<file path="config.mk">
export PLATFORM = ihp-sg13g2
export DESIGN_NAME = branch_cmp_bht
export DESIGN_NICKNAME = d
export VERILOG_FILES = /design/src/rtl/branch_cmp_bht.sv
export SDC_FILE = /design/constraint.sdc
export NUM_CORES = 1
export LEC_CHECK = 0
export ABC_AREA = 1
export BUFFER_PORTS_ARGS = -buffer_cell sg13g2_buf_2
export CORE_MARGIN = 20
export CORE_UTILIZATION = 55
export DETAILED_ROUTE_END_ITERATION = 10
export HOLD_SLACK_MARGIN = 0.05
export PLACE_DENSITY = 0.79
export SLEW_MARGIN = 40
export SYNTH_ARGS = -nofsm -noshare
export SYNTH_HDL_FRONTEND = slang
export SYNTH_SLANG_ARGS = --single-unit
</file>
<file path="constraint.sdc">
create_clock -name clk -period 5.2 [get_ports clk]
set_input_delay 1.04 -clock clk [delete_from_list [all_inputs] [get_ports clk]]
set_output_delay 1.04 -clock clk [all_outputs]
set_load 0.1 [all_outputs]
</file>
<file path="src/rtl/branch_cmp_bht.sv">
// Branch resolution unit: full-width branch comparator, 2-bit saturating
// branch history table for IF-stage prediction, and misprediction statistics.
module branch_cmp_bht #(
    parameter int         WIDTH    = 32,
    parameter int         IDX_BITS = 6,
    parameter logic [1:0] INIT_CTR = 2'b01,
    parameter int         CNT_W    = 32
) (
    input  logic             clk,
    input  logic             reset,
    input  logic [WIDTH-1:0] d1,
    input  logic [WIDTH-1:0] d2,
    input  logic [2:0]       cmp_sel,
    output logic             cmp_out,
    input  logic [31:0]      lookup_pc,
    output logic             pred_taken,
    input  logic             res_valid,
    input  logic [31:0]      res_pc,
    input  logic             res_pred,
    output logic             mispredict,
    input  logic             stat_clr,
    output logic [CNT_W-1:0] branch_cnt,
    output logic [CNT_W-1:0] miss_cnt
);

    localparam int               ENTRIES  = 32'sd1 << IDX_BITS;
    localparam logic [WIDTH-1:0] ZERO_W   = {WIDTH{1'b0}};
    localparam logic [CNT_W-1:0] CNT_MAX  = {CNT_W{1'b1}};
    localparam logic [CNT_W-1:0] CNT_ONE  = {{(CNT_W-1){1'b0}}, 1'b1};
    localparam logic [CNT_W-1:0] CNT_ZERO = {CNT_W{1'b0}};

    logic [1:0]          bht_r [ENTRIES];
    logic [CNT_W-1:0]    branch_cnt_r;
    logic [CNT_W-1:0]    miss_cnt_r;
    logic                cmp_s;
    logic [1:0]          ctr_nxt_s;
    logic [IDX_BITS-1:0] lookup_idx_s;
    logic [IDX_BITS-1:0] res_idx_s;
    logic                unused_pc_bits;

    // Upper PC bits are deliberately dropped, so distant branches alias.
    assign lookup_idx_s   = lookup_pc[IDX_BITS+1:2];
    assign res_idx_s      = res_pc[IDX_BITS+1:2];
    assign unused_pc_bits = ^{lookup_pc[31:IDX_BITS+2], lookup_pc[1:0],
                              res_pc[31:IDX_BITS+2], res_pc[1:0]};

    // Branch condition decode; every code is defined so nothing latches.
    always_comb begin
        cmp_s = 1'b0;
        case (cmp_sel)
            3'd0:    cmp_s = (d1 == d2);
            3'd1:    cmp_s = (d1 != d2);
            3'd2:    cmp_s = ~d1[WIDTH-1];
            3'd3:    cmp_s = d1[WIDTH-1] | (d1 == ZERO_W);
            3'd4:    cmp_s = ~d1[WIDTH-1] & (d1 != ZERO_W);
            3'd5:    cmp_s = d1[WIDTH-1];
            3'd6:    cmp_s = (d1 < d2);
            3'd7:    cmp_s = ($signed(d1) < $signed(d2));
            default: cmp_s = 1'b0;
        endcase
    end

    // Saturating next value for the entry addressed by the resolving branch.
    always_comb begin
        ctr_nxt_s = bht_r[res_idx_s];
        if (cmp_s) begin
            if (bht_r[res_idx_s] != 2'b11) begin
                ctr_nxt_s = bht_r[res_idx_s] + 2'b01;
            end else begin
                ctr_nxt_s = bht_r[res_idx_s];
            end
        end else begin
            if (bht_r[res_idx_s] != 2'b00) begin
                ctr_nxt_s = bht_r[res_idx_s] - 2'b01;
            end else begin
                ctr_nxt_s = bht_r[res_idx_s];
            end
        end
    end

    // History table; lookups read the pre-update value (no bypass).
    always_ff @(posedge clk) begin
        if (reset) begin
            for (int i = 0; i < ENTRIES; i++) begin
                bht_r[i] <= INIT_CTR;
            end
        end else if (res_valid) begin
            bht_r[res_idx_s] <= ctr_nxt_s;
        end
    end

    // Saturating statistics; clear wins over increments.
    always_ff @(posedge clk) begin
        if (reset || stat_clr) begin
            branch_cnt_r <= CNT_ZERO;
            miss_cnt_r   <= CNT_ZERO;
        end else begin
            if (res_valid && (branch_cnt_r != CNT_MAX)) begin
                branch_cnt_r <= branch_cnt_r + CNT_ONE;
            end
            if (mispredict && (miss_cnt_r != CNT_MAX)) begin
                miss_cnt_r <= miss_cnt_r + CNT_ONE;
            end
        end
    end

    assign cmp_out    = cmp_s;
    assign pred_taken = bht_r[lookup_idx_s][1];
    assign mispredict = res_valid & (cmp_s != res_pred);
    assign branch_cnt = branch_cnt_r;
    assign miss_cnt   = miss_cnt_r;

endmodule
</file>
After elaboration in Yosys (flattened, before gate mapping)
Memory sizes are Yosys's and may differ from the RTL's.
Index checks and enable logic that the tools add are counted.
Word-level totals
  output and inout port bits: 67
  flip-flop bits (word level): 64
  logic and storage cells: 46
  RAM bits: 128
  input port bits: 136
  memories kept: 1
Operators by class
  add/subtract/negate cells: 4
  reductions and logical operators: 8
  muxes and demuxes: 12
  order comparisons: 2
  eq/ne operators: 13
  bitwise logic cells: 4
Memories
  bht_r: depth 64, width 2, rd ports 2, clocked after Yosys merged registers in 0, wr ports 64, line 32  | logic [1:0] bht_r [ENTRIES];
Operator list (count)
  adder 32 x 1 -> 32 bit, second input constant: 2
  less-than comparator 32 bit: 2
  != test 32 bit, second input constant: 2
  == test 32 bit: 1
  zero test 32 bit: 1
  != test 32 bit: 1
  nonzero test 32 bit: 1
  == test 3 bit, second input constant: 4
  2-to-1 mux 2 bit: 4
  case mux 1 bit (8 select lines): 1
  == test 3 x 2 -> 1 bit, second input constant: 2
  2-to-1 mux 1 bit: 6
  2-to-1 mux 6 bit: 1
  == test 3 x 1 -> 1 bit, second input constant: 1
  zero test 3 bit: 1
  adder 2 x 1 -> 2 bit, second input constant: 1
  bitwise AND 1 bit: 2
  logical AND 1 bit: 2
  != test 2 bit, second input constant: 1
  nonzero test 2 bit: 1
  OR reduction 2 bit: 1
  subtractor 2 x 1 -> 2 bit, second input constant: 1
  logical OR 1 bit: 1
  != test 1 bit: 1
  2 further kinds: 2

Logic depth before layout (Yosys ltp)
Gate-level depths: netlist of run 1.
  word-level depth: 6
  mapped depth: 29
  gate-level depth less buffers: 27

Worst setup path before layout of run 1
OpenSTA, ideal clock, no wires.
  path kind: input port to output port
  from: input port d1[30]
  to: output port mispredict
  buffers on the path: 1
  setup slack: 972 ps
  required time: 4160 ps
  stages on the path: 16
  arrival: 3188 ps
  cell sequence: inv_1 a22oi_1 nand3_1 nor3_1 nand2b_1 nor4_1 nand2_1 nand2_1 nand3_1 nand2_1 nor2b_1 nand2_1 nand2_1 nand2_1 nor2b_1 buf_1
Between the ends
  cells in the longest elaborated chain, start to end: 5
  elaborated cells on any way between the ends: 11
  those cells by class: order compare: 2; eq/ne: 3; mux: 1; bitwise: 3; reduce/logical: 2
RTL lines
  from (decl): line 11  | input logic [WIDTH-1:0] d1,
  parallel branches: the longest is 2 deep, another holds less-than comparator 32 bit
  case mux 1 bit (8 select lines) (*): line 50  | case (cmp_sel)
  via cmp_out: line 14  | output logic cmp_out,
  != test 1 bit (*): line 109  | assign mispredict = res_valid & (cmp_s != res_pred);
  bitwise AND 1 bit (*): line 109
  to (decl): line 20  | output logic mispredict,
Mark *: on every way through the listed nets, which the timed path passes.

Worst setup path after layout of run 1
  from: input port d1[30]
  to: output port mispredict
Between the ends
  cells in the longest elaborated chain, start to end: 5
  elaborated cells on any way between the ends: 11
  those cells by class: order compare: 2; eq/ne: 3; mux: 1; bitwise: 3; reduce/logical: 2
RTL lines (line)
  parallel branches: the longest is 2 deep, another holds less-than comparator 32 bit
  case mux 1 bit (8 select lines) (*): 50
  != test 1 bit (*): 109
  bitwise AND 1 bit (*): 109
Mark *: on every way between the ends.

==> results of run 1 <==
[layer usage]
layer   vias up  share of wire [%]  routed length [µm]  global-route usage, %
Metal1     6308                  -                   -                      -
Metal2     5434                 49               24100                   27.0
Metal3      423                 46               22500                   18.4
Metal4       17                5.0                2440                  0.407
Metal5        -               0.30                 149                      0
[layout make-up]
| class | instances | area, µm² |
|---|---|---|
| fill | 2063 | 13000 |
| multi-input combinational | 1151 | 10300 |
| sequential | 192 | 9410 |
| timing repair buffer | 235 | 1980 |
| inverter | 305 | 1660 |
| clock buffer | 49 | 1500 |
| tie | 192 | 1390 |
[synthesized netlist by cell type, drive strengths merged (2+ instances only)]
library cell and instances:
a21oi 91, buf 65, nand3b 3, dfrbpq 192, nand2b 28, xnor2 18, nor3 54, nand2 263
and2 26, o21ai 98, nor2 296, a22oi 123, nor4 15, inv 305, xor2 6, nor2b 24
a21o 8, nand4 20, nand3 67, a221oi 8, mux2 2
[worst min-delay path, stage by stage (launching register included)]
cell	delay, ps
dfrbpq_1	170
nand2_1	40
o21ai_1	40
[sequential cells by signal, indices dropped and copies added (netlist names)]
name / count
bht_r: 128
branch_cnt: 32
miss_cnt: 32
[report_power, final]
part / internal [mW] / switching [mW]
registers: 1.95 / 0.00946
clock network: 0.913 / 0.456
logic: 0.0951 / 0.239
total: 2.95 / 0.705
[path summary, 6_finish.rpt]
| path | start | end | slack, ps |
|---|---|---|---|
| worst max-delay path | d1[30] | mispredict | 1170 |
| worst min-delay path | bht_r[26][1]$_SDFFCE_PN0P_ | bht_r[26][1]$_SDFFCE_PN0P_ | 290 |
| worst max register to register | miss_cnt[0]$_SDFFE_PP0P_ | miss_cnt[3]$_SDFFE_PP0P_ | 1930 |
| worst min register to register | bht_r[26][1]$_SDFFCE_PN0P_ | bht_r[26][1]$_SDFFCE_PN0P_ | 290 |
[cell usage in the layout, fill, tap and decap left out, types with 28 or more instances in the layout]
cell type	Yosys	layout
inv_1	305	305
nor2_1	257	257
nand2_1	227	227
dfrbpq_1	192	192
tiehi	1	192
buf_2	4	151
a22oi_1	123	123
o21ai_1	98	98
a21oi_1	91	91
buf_1	54	84
nand3_1	67	67
nor3_1	49	49
nor2_2	39	39
nand2_2	36	36
buf_8	3	33
nand2b_1	28	28
[cells by family after synthesis]
logic type,after synthesis,share of synthesized area (%)
AO/OA/AOI/OAI,328,14.9
XOR/XNOR,24,1.59
buffers and inverters,370,10.4
flip-flops,192,42.9
multiplexers,2,0.165
other,1,0.0331
AND/OR/NAND/NOR,797,30.1
==> run metrics, run 1 <==
die width=240 µm; RSZ-0062 raised after global routing=no; via count of the first global-routing pass=11,911; Worst slew margin=71.2%; sequential area share after synthesis=42.9%; Clock Skews=9.86 ps; Rows=52; Pwr Total=3.66 mW; TritonCTS clock tree=done; hpwl dp=38,600 µm; CP max stage cell=buf_2; Synth Warn #=1; Worst Path Buf+Inv=3; most used cell, CP=nand2_1; final setup violating endpoints=0; maxcap violations=0; post-synthesis register bit count=192; DRC viols=0; Crit path required time=4160 ps; synth top area cells=dfrbpq_1 43%, nor2_1 8.5%, inv_1 7.6%; CP Max Fanout=4; status=complete, but fails checks; CTS sink count=192; port bufs=150; GRT Resource Usage Total=11.2%; pre-CTS setup slack=1130 ps; Layout Cells excl Fill=2,124; antenna-violating nets left=0; Syn Area/Cell=12.8 µm²; wirelength, routed=49,200 µm; htree depth=5; GR Overflow Total=0; CTS resizes=0; 1st-iter DRT viols=848; HP Class=flip-flop to flip-flop; Syn Inst Count=1,714; Pleak=923 nW; postcts setup bufs=0; Setup crit end kind=output pin; Most used DFF post-synth=dfrbpq_1; initial antenna violation count=0; Fin. Hold Viols=0; fmax=248 MHz; total CTS buffers=49; share of layout cells above drive strength 1=13.2%; die area=0.0575 mm²; Crit path max-delay family=simple AND/OR/NAND/NOR gates; hold slack final=291 ps; Synth area leader=dfrbpq_1; Final Util=66.9%; drt via density=5.74; Final min period=4030 ps; Pwr per Cell Area=140 mW/mm²; Clock Tree Root=buf_8; core footprint=0.0392 mm²; Tap Count=0; startpoint types=input port; cell count after placement=2,075; global-route wire length before repair=77,300 µm; Final WS setup=1170 ps; Period Utilization, post-route=77.4%; max-fanout violation count=1; Initial Util=56.1%; DP Area=0.0247 mm²; Die Y=240 µm; Skew-Pair Late Insertion Delay=380 ps; Post-layout nets=2,262; post-synth cell types=30; largest net degree at the start of global routing=17; Hold Crit Depth=2; Worst EP arrival=2990 ps; maximum VDD drop=7300 µV; Ant. Diodes=0; Ports=203; max-slew violation count=0; post-cts hold buffer count=0; Pre-Repair DR Iteration Count=5; Mapped Area=0.0220 mm²; Syn-to-layout area delta=19.4%; ordered cell list for the critical path=buf_2 -> inv_1 -> a22oi_1 -> nand3_1 -> nor3_1 -> nand2b_1 -> nor4_1 -> nand2_1 -> nand2_1 -> nand3_1 -> nand2_1 -> nor2b_1 -> nand2_1 -> nand2_1 -> nand2_1 -> nor2b_1 -> buf_2; share of the synthesized area in the top cell type=42.9%; failing checks=fanout limit; gp weighted congestion=0.618; routed len/inst=23.1 µm; Clock Pin Slew Worst Setup and Hold Paths=30 ps; Fin Setup TNS=0 ps; critical path depth=17; Worst path max stage delay=280 ps; clock tree buffer depth=3; Vias=12,182; WS Path Type=input port to output pin; R2R cell count=16; worst-margin pin slew=722 ps; final instance area=0.0262 mm²
Power figures use the tool's default switching activity.
==> inputs of run 2 (changes only) <==
--- a/config.mk
+++ b/config.mk
@@ -8,7 +8,7 @@
 export ABC_AREA = 1
 export BUFFER_PORTS_ARGS = -buffer_cell sg13g2_buf_2
 export CORE_MARGIN = 20
-export CORE_UTILIZATION = 55
+export CORE_UTILIZATION = 53
 export DETAILED_ROUTE_END_ITERATION = 10
 export HOLD_SLACK_MARGIN = 0.05
 export PLACE_DENSITY = 0.79
==> constraint.sdc (replaced) <==
create_clock -name clk -period 3.4 [get_ports clk]
set_input_delay 0.68 -clock clk [delete_from_list [all_inputs] [get_ports clk]]
set_output_delay 0.68 -clock clk [all_outputs]
set_load 0.1 [all_outputs]
==> run 2 against run 1 <==
Net effect:
- the run still ends with fanout limit unresolved
- register-to-register slack worse by 1600 ps
- sequential power up 53%
- die area up 3.1%
- setup slack worse by 840 ps
- first-iteration DRC count up 2.9%
- final area up 1.3%
- power up 54%
- critical endpoint unchanged
- largest cell class unchanged
- largest power group unchanged
==> run metrics, run 2 (synthesis gave the netlist of run 1 again) <==
status=complete, but fails checks; failing checks=fanout limit; most common cell after layout, fill and taps aside=inv_1; Clock Skews=9.51 ps (-0.351 ps); Clock Pin Slew Worst Setup and Hold Paths=30 ps (about the same); Period Utilization, post-route=90.0%; TritonCTS clock tree=done; 1st-iter DRT viols=873 (+2.9%); Worst path max stage delay=190 ps (-90 ps); WS Path Type=input port to output pin; Fin. Hold Viols=0 (unchanged); routed len/inst=23.5 µm (+1.6%); Rows=53 (+1.9%); Pleak=1010 nW (+9.5%); Reg area=0.00941 mm² (unchanged); Die Y=244 µm (+1.6%); DRC viols=0 (unchanged); largest net degree at the start of global routing=17 (unchanged); GR Overflow Total=0 (unchanged); max-slew violation count=0 (unchanged); maximum VDD drop=5330 µV (-27%); Skew-Pair Late Insertion Delay=370 ps (about the same); htree depth=5 (unchanged); Initial Util=54.0% (-2.1 points); fmax=327 MHz; post-cts hold buffer count=0 (unchanged); Multi-input gate area=0.0103 mm² (+0.14%); RSZ-0062 raised after global routing=no; FF-to-FF Start=miss_cnt[0]$_SDFFE_PP0P_; FILL cells=2,143 (+3.9%); Worst slew margin=85.2% (+14 points); die width=244 µm (+1.6%); wirelength, routed=50,500 µm (+2.7%); Post-layout nets=2,286 (+1.1%); die area=0.0593 mm² (+3.1%); Pre-Repair DR Iteration Count=7 (+2); Ports=203 (unchanged); Tap Count=0 (unchanged); Vias=12,452 (+2.2%); setup slack, reg-to-reg=370 ps (-1560 ps); HP Class=flip-flop to flip-flop; port bufs=150 (unchanged); core footprint=0.0407 mm² (+3.9%); maxcap violations=0 (unchanged); Crit path required time=2720 ps (-1440 ps); Worst EP arrival=2380 ps (-610 ps); total CTS buffers=49 (unchanged); Min-Delay Endpoint=bht_r[21][1]$_SDFFCE_PN0P_; initial antenna violation count=0 (unchanged); CTS sink count=192 (unchanged); Final min period=3060 ps; antenna-violating nets left=0 (unchanged); Setup crit end kind=output pin; final setup violating endpoints=0 (unchanged); ordered cell list for the critical path=buf_2 -> inv_1 -> a22oi_1 -> nand3_1 -> nor3_1 -> nand2b_1 -> nor4_1 -> nand2_1 -> nand2_1 -> nand3_1 -> nand2_1 -> nor2b_1 -> nand2_2 -> nand2_1 -> nand2_1 -> nor2b_2 -> buf_16; max-fanout violation count=1 (unchanged); startpoint types=input port; Pwr per Cell Area=213 mW/mm² (+52%); hold slack final=297 ps (+5.72 ps); CP max stage cell=nor3_1; CP Max Fanout=3 (-1); max FFs per register=128 (unchanged); Worst Path Buf+Inv=3 (unchanged); Clock Tree Root=buf_8; worst-margin pin slew=370 ps (-352 ps); share of layout cells above drive strength 1=14.0% (+0.78 points); Reg with most FFs=bht_r; GRT Resource Usage Total=11.2% (+0.019 points); Fin Setup TNS=0 ps (unchanged); via count of the first global-routing pass=12,114 (+1.7%); Hold Crit Depth=2 (unchanged); Crit path max-delay family=simple AND/OR/NAND/NOR gates; Syn-to-layout area delta=20.9%; gp weighted congestion=0.608 (-1.7%); hpwl dp=39,400 µm (+2.1%); global-route wire length before repair=78,900 µm (+2.1%); drt via density=5.80 (+1.1%); Ant. Diodes=0 (unchanged); critical path depth=17 (unchanged); most frequent cells in the layout=305 x inv_1, 257 x nor2_1, 226 x nand2_1; Hold Crit Start=bht_r[21][1]$_SDFFCE_PN0P_; most used cell, CP=nand2_1; Critical R2R Capture=miss_cnt[27]$_SDFFE_PP0P_; R2R cell count=16 (unchanged); clock tree buffer depth=3 (unchanged)
run 2: cell types whose count changed in the layout (fill, tap and decap cells not counted):
cell / before / now
buf_16: 16 / 17
nor2b_2: 0 / 1
buf_2: 151 / 157
nand2_1: 227 / 226
buf_8: 33 / 36
nor3_1: 49 / 48
buf_4: 0 / 7
buf_1: 84 / 91
nor2b_1: 24 / 23
nand2_2: 36 / 37
nor3_2: 5 / 6
run 2: where the power goes:
group,internal (mW),switching (mW),total (mW)
combinational,0.169,0.373,0.542
clock,1.40,0.710,2.11
sequential,2.98,0.0149,2.99
run 2: cell type report:
| class | instances | share of cell area, % |
|---|---|---|
| clock buffers | 49 | 5.67 |
| inverters | 305 | 6.26 |
| multi-input cells | 1151 | 38.7 |
| flip-flops and latches | 192 | 35.4 |
| tie cells | 192 | 5.25 |
| repair buffers | 259 | 8.68 |
run 2: timing repair:
action | 4_1_cts | 5_1_grt
setup buffers | 0 | 3
setup endpoints to repair | 0 | 16
resized for setup | 0 | 2
run 2: worst max path at each step:
stage                                from                           to  slack [ps]
2_1_floorplan                      d1[30]                   mispredict         110
3_3_place_gp                       d1[30]                   mispredict         220
3_5_place_dp                       d1[30]                   mispredict         190
4_1_cts                            d1[30]                   mispredict         190
5_1_grt        branch_cnt[0]$_SDFFE_PP0P_  branch_cnt[16]$_SDFFE_PP0P_          30
6_report                           d1[30]                   mispredict         340
run 2: metal layers:
layer | GRT usage, % | wire length (µm) | vias up
Metal1 | - | - | 6364
Metal2 | 27.1 | 24700 | 5511
Metal3 | 18.3 | 22700 | 562
Metal4 | 0.527 | 3070 | 15
Metal5 | 0 | 94 | -
run 2: per-stage QoR:
| step | worst slack (ps) | cell area [µm²] | instances | util (%) | total power, mW |
|---|---|---|---|---|---|
| 4_1_cts | 186 | 26500 | 2145 | 65.1 | 5.65 |
| 3_5_place_dp | 191 | 25000 | 2096 | 61.4 | 3.55 |
| 3_3_place_gp | 217 | 25000 | 2096 | 61.4 | 3.54 |
| 6_report | 339 | 26500 | 2148 | 65.2 | 5.64 |
| 2_1_floorplan | 106 | 23300 | 1905 | - | 3.37 |
| 5_1_grt | 26.1 | 26500 | 2148 | 65.2 | 5.80 |
run 2: worst min-delay path, stage by stage, from the launching register on:
cell and delay (ps):
dfrbpq_1 180, nand2_1 40, o21ai_1 40
==> inputs of run 3 (changes only) <==
--- a/config.mk
+++ b/config.mk
@@ -8,10 +8,11 @@
 export ABC_AREA = 1
 export BUFFER_PORTS_ARGS = -buffer_cell sg13g2_buf_2
 export CORE_MARGIN = 20
-export CORE_UTILIZATION = 53
+export CORE_UTILIZATION = 35
+export CTS_BUF_LIST = sg13g2_buf_8 sg13g2_buf_16
+export CTS_CLUSTER_SIZE = 5
 export DETAILED_ROUTE_END_ITERATION = 10
 export HOLD_SLACK_MARGIN = 0.05
-export PLACE_DENSITY = 0.79
 export SLEW_MARGIN = 40
 export SYNTH_ARGS = -nofsm -noshare
 export SYNTH_HDL_FRONTEND = slang
==> run 3 against run 2 <==
Net effect:
- sequential cell count stayed put
- core utilization down 22 points
- final area barely moved
- clock-buffer cell count did not move
- critical path type unchanged
- die area is 42% higher
- global-route usage decreased by 3.2 points
- routed wire length increased by 2.7%
- the run still ends with fanout limit unresolved
- worst hold slack got worse by 4.6 ps
- fmax shrank 0.11%
- critical path depth down 1
- power grew 0.18%
- clock skew increased by 0.62 ps
==> run metrics, run 3 (synthesis gave the netlist of run 1 again) <==
pre-CTS setup slack=156 ps (-34.8 ps); gp weighted congestion=0.552 (-9.2%); failing checks=fanout limit; Worst Path Buf+Inv=3 (unchanged); wirelength, routed=51,800 µm (+2.7%); Final WS setup=336 ps (-3.26 ps); CP max stage cell=nand4_1; htree depth=5 (unchanged); Syn-to-layout area delta=20.9% (about the same); die area=0.0843 mm² (+42%); clock tree buffer depth=3 (unchanged); maximum VDD drop=5840 µV (+9.6%); TritonCTS clock tree=done; Tap Count=0 (unchanged); Pwr per Cell Area=213 mW/mm² (+0.15%); Ant. Diodes=0 (unchanged); Skew-Pair Late Insertion Delay=380 ps (about the same); Die Y=290 µm (+19%); largest net degree at the start of global routing=17 (unchanged); post-cts hold buffer count=0 (unchanged); final setup violating endpoints=0 (unchanged); max-fanout violation count=1 (unchanged); DRC viols=0 (unchanged); total CTS buffers=49 (unchanged); hold slack final=293 ps (-4.61 ps); 1st-iter DRT viols=637 (-27%); Clock Skews=10.1 ps (+0.619 ps); max-slew violation count=0 (unchanged); HP Class=flip-flop to flip-flop; Pwr Total=5.65 mW (+0.18%); Reg with most FFs=bht_r; postcts setup bufs=0 (unchanged); Clock Tree Root=buf_8; maxcap violations=0 (unchanged); Pleak=2290 nW (+130%); most frequent cells in the layout=305 x inv_1, 257 x nor2_1, 226 x nand2_1; FILL cells=3,875 (+81%); via count of the first global-routing pass=12,024 (-0.74%); Initial Util=35.7% (-18 points); Fin Setup TNS=0 ps (unchanged); WS Path Type=input port to output pin; Pre-Repair DR Iteration Count=4 (-3); Period Utilization, post-route=90.1% (+0.096 points); Reg area=0.00941 mm² (unchanged); Rows=65 (+23%); antenna-violating nets left=0 (unchanged); worst-margin pin slew=393 ps (+23.2 ps); Crit path required time=2720 ps (about the same); routed len/inst=24.2 µm (+2.9%); fmax=326 MHz (-0.11%); Post-layout nets=2,282 (-0.17%); port bufs=150 (unchanged); drt via density=5.63 (-2.9%); Vias=12,066 (-3.1%); Worst path max stage delay=250 ps (+60 ps); Ports=203 (unchanged); core footprint=0.0614 mm² (+51%); Crit path max-delay family=simple AND/OR/NAND/NOR gates; most used cell, CP=nand2_1; share of layout cells above drive strength 1=14.2% (+0.21 points); CP Max Fanout=4 (+1); RSZ-0062 raised after global routing=no; status=complete, but fails checks; ordered cell list for the critical path=buf_2 -> nor2b_1 -> nor4_1 -> nand4_1 -> nor4_2 -> nand2_1 -> nand2_1 -> nand3_1 -> nand2_1 -> nor2b_2 -> nand2_2 -> nand2_1 -> nand2_1 -> nor2b_1 -> buf_2 -> buf_16; CTS sink count=192 (unchanged); max FFs per register=128 (unchanged); Worst slew margin=84.3% (-0.92 points); Multi-input gate area=0.0103 mm² (about the same); Setup crit end kind=output pin; hpwl dp=40,600 µm (+2.8%); startpoint types=input port; Clock Pin Slew Worst Setup and Hold Paths=30 ps (about the same); die width=290 µm (+19%); GRT Resource Usage Total=8.03% (-3.2 points); Final min period=3060 ps (+3.26 ps); Final Util=43.2% (-22 points); global-route wire length before repair=80,100 µm (+1.5%); Fin. Hold Viols=0 (unchanged); Worst EP arrival=2380 ps (about the same); most common cell after layout, fill and taps aside=inv_1; GR Overflow Total=0 (unchanged); initial antenna violation count=0 (unchanged)
[run 3: cell types whose count changed in the layout (fill, tap and decap cells not counted), moves of 3 or more]
cell,change
buf_1,-8
buf_2,+4
buf_8,+3
buf_4,-3
[run 3: power breakdown]
group          switching [mW]  internal, mW
logic                   0.377         0.175
registers              0.0144          2.98
clock network           0.708          1.40
[run 3: metal layers]
layer / track usage (%) / wire, µm
Metal2: 19.0 / 26000
Metal3: 13.5 / 23700
Metal5: 0 / 0
Metal4: 0.208 / 2130
[run 3: what timing repair did]
action | CTS | global route
endpoints found under the hold margin | 0 | 0
resized for setup | 0 | 2
endpoints found under the setup margin | 0 | 1
[run 3: final timing paths]
kind                                    from                    endpoint  slack, ps  depth (start not counted)
setup / recovery                      d2[22]                  mispredict        340                         16
hold / removal    bht_r[27][1]$_SDFFCE_PN0P_  bht_r[27][1]$_SDFFCE_PN0P_        290                          2
setup reg to reg    miss_cnt[0]$_SDFFE_PP0P_   miss_cnt[27]$_SDFFE_PP0P_        410                         15
hold reg to reg   bht_r[27][1]$_SDFFCE_PN0P_  bht_r[27][1]$_SDFFCE_PN0P_        290                          2
[run 3: metrics by stage]
| step | cell area, µm² | instances |
|---|---|---|
| 2_1_floorplan | 23300 | 1905 |
| 3_3_place_gp | 25000 | 2095 |
| 3_5_place_dp | 25000 | 2095 |
| 4_1_cts | 26500 | 2144 |
| 5_1_grt | 26500 | 2144 |
| 6_report | 26500 | 2144 |
[run 3: cell type report]
type | instances | area share, %
Inverter | 305 | 6.25
Timing Repair Buffer | 255 | 8.69
Clock buffer | 49 | 5.67
Sequential cell | 192 | 35.4
Multi-Input combinational cell | 1151 | 38.7
Tie cell | 192 | 5.25
[run 3: worst register-to-register path: stages (launching register included)]
cell	delay, ps
dfrbpq_1	250
nand2_1	90
nor3_1	160
nand4_1	190
nor3_1	200
nand4_1	230
nor3_1	250
nand4_1	260
nor3_1	230
nand3_1	200
nor3_1	170
nand3_1	320
nand2_1	160
nand2_1	70
nand2_1	50
nor2_1	30
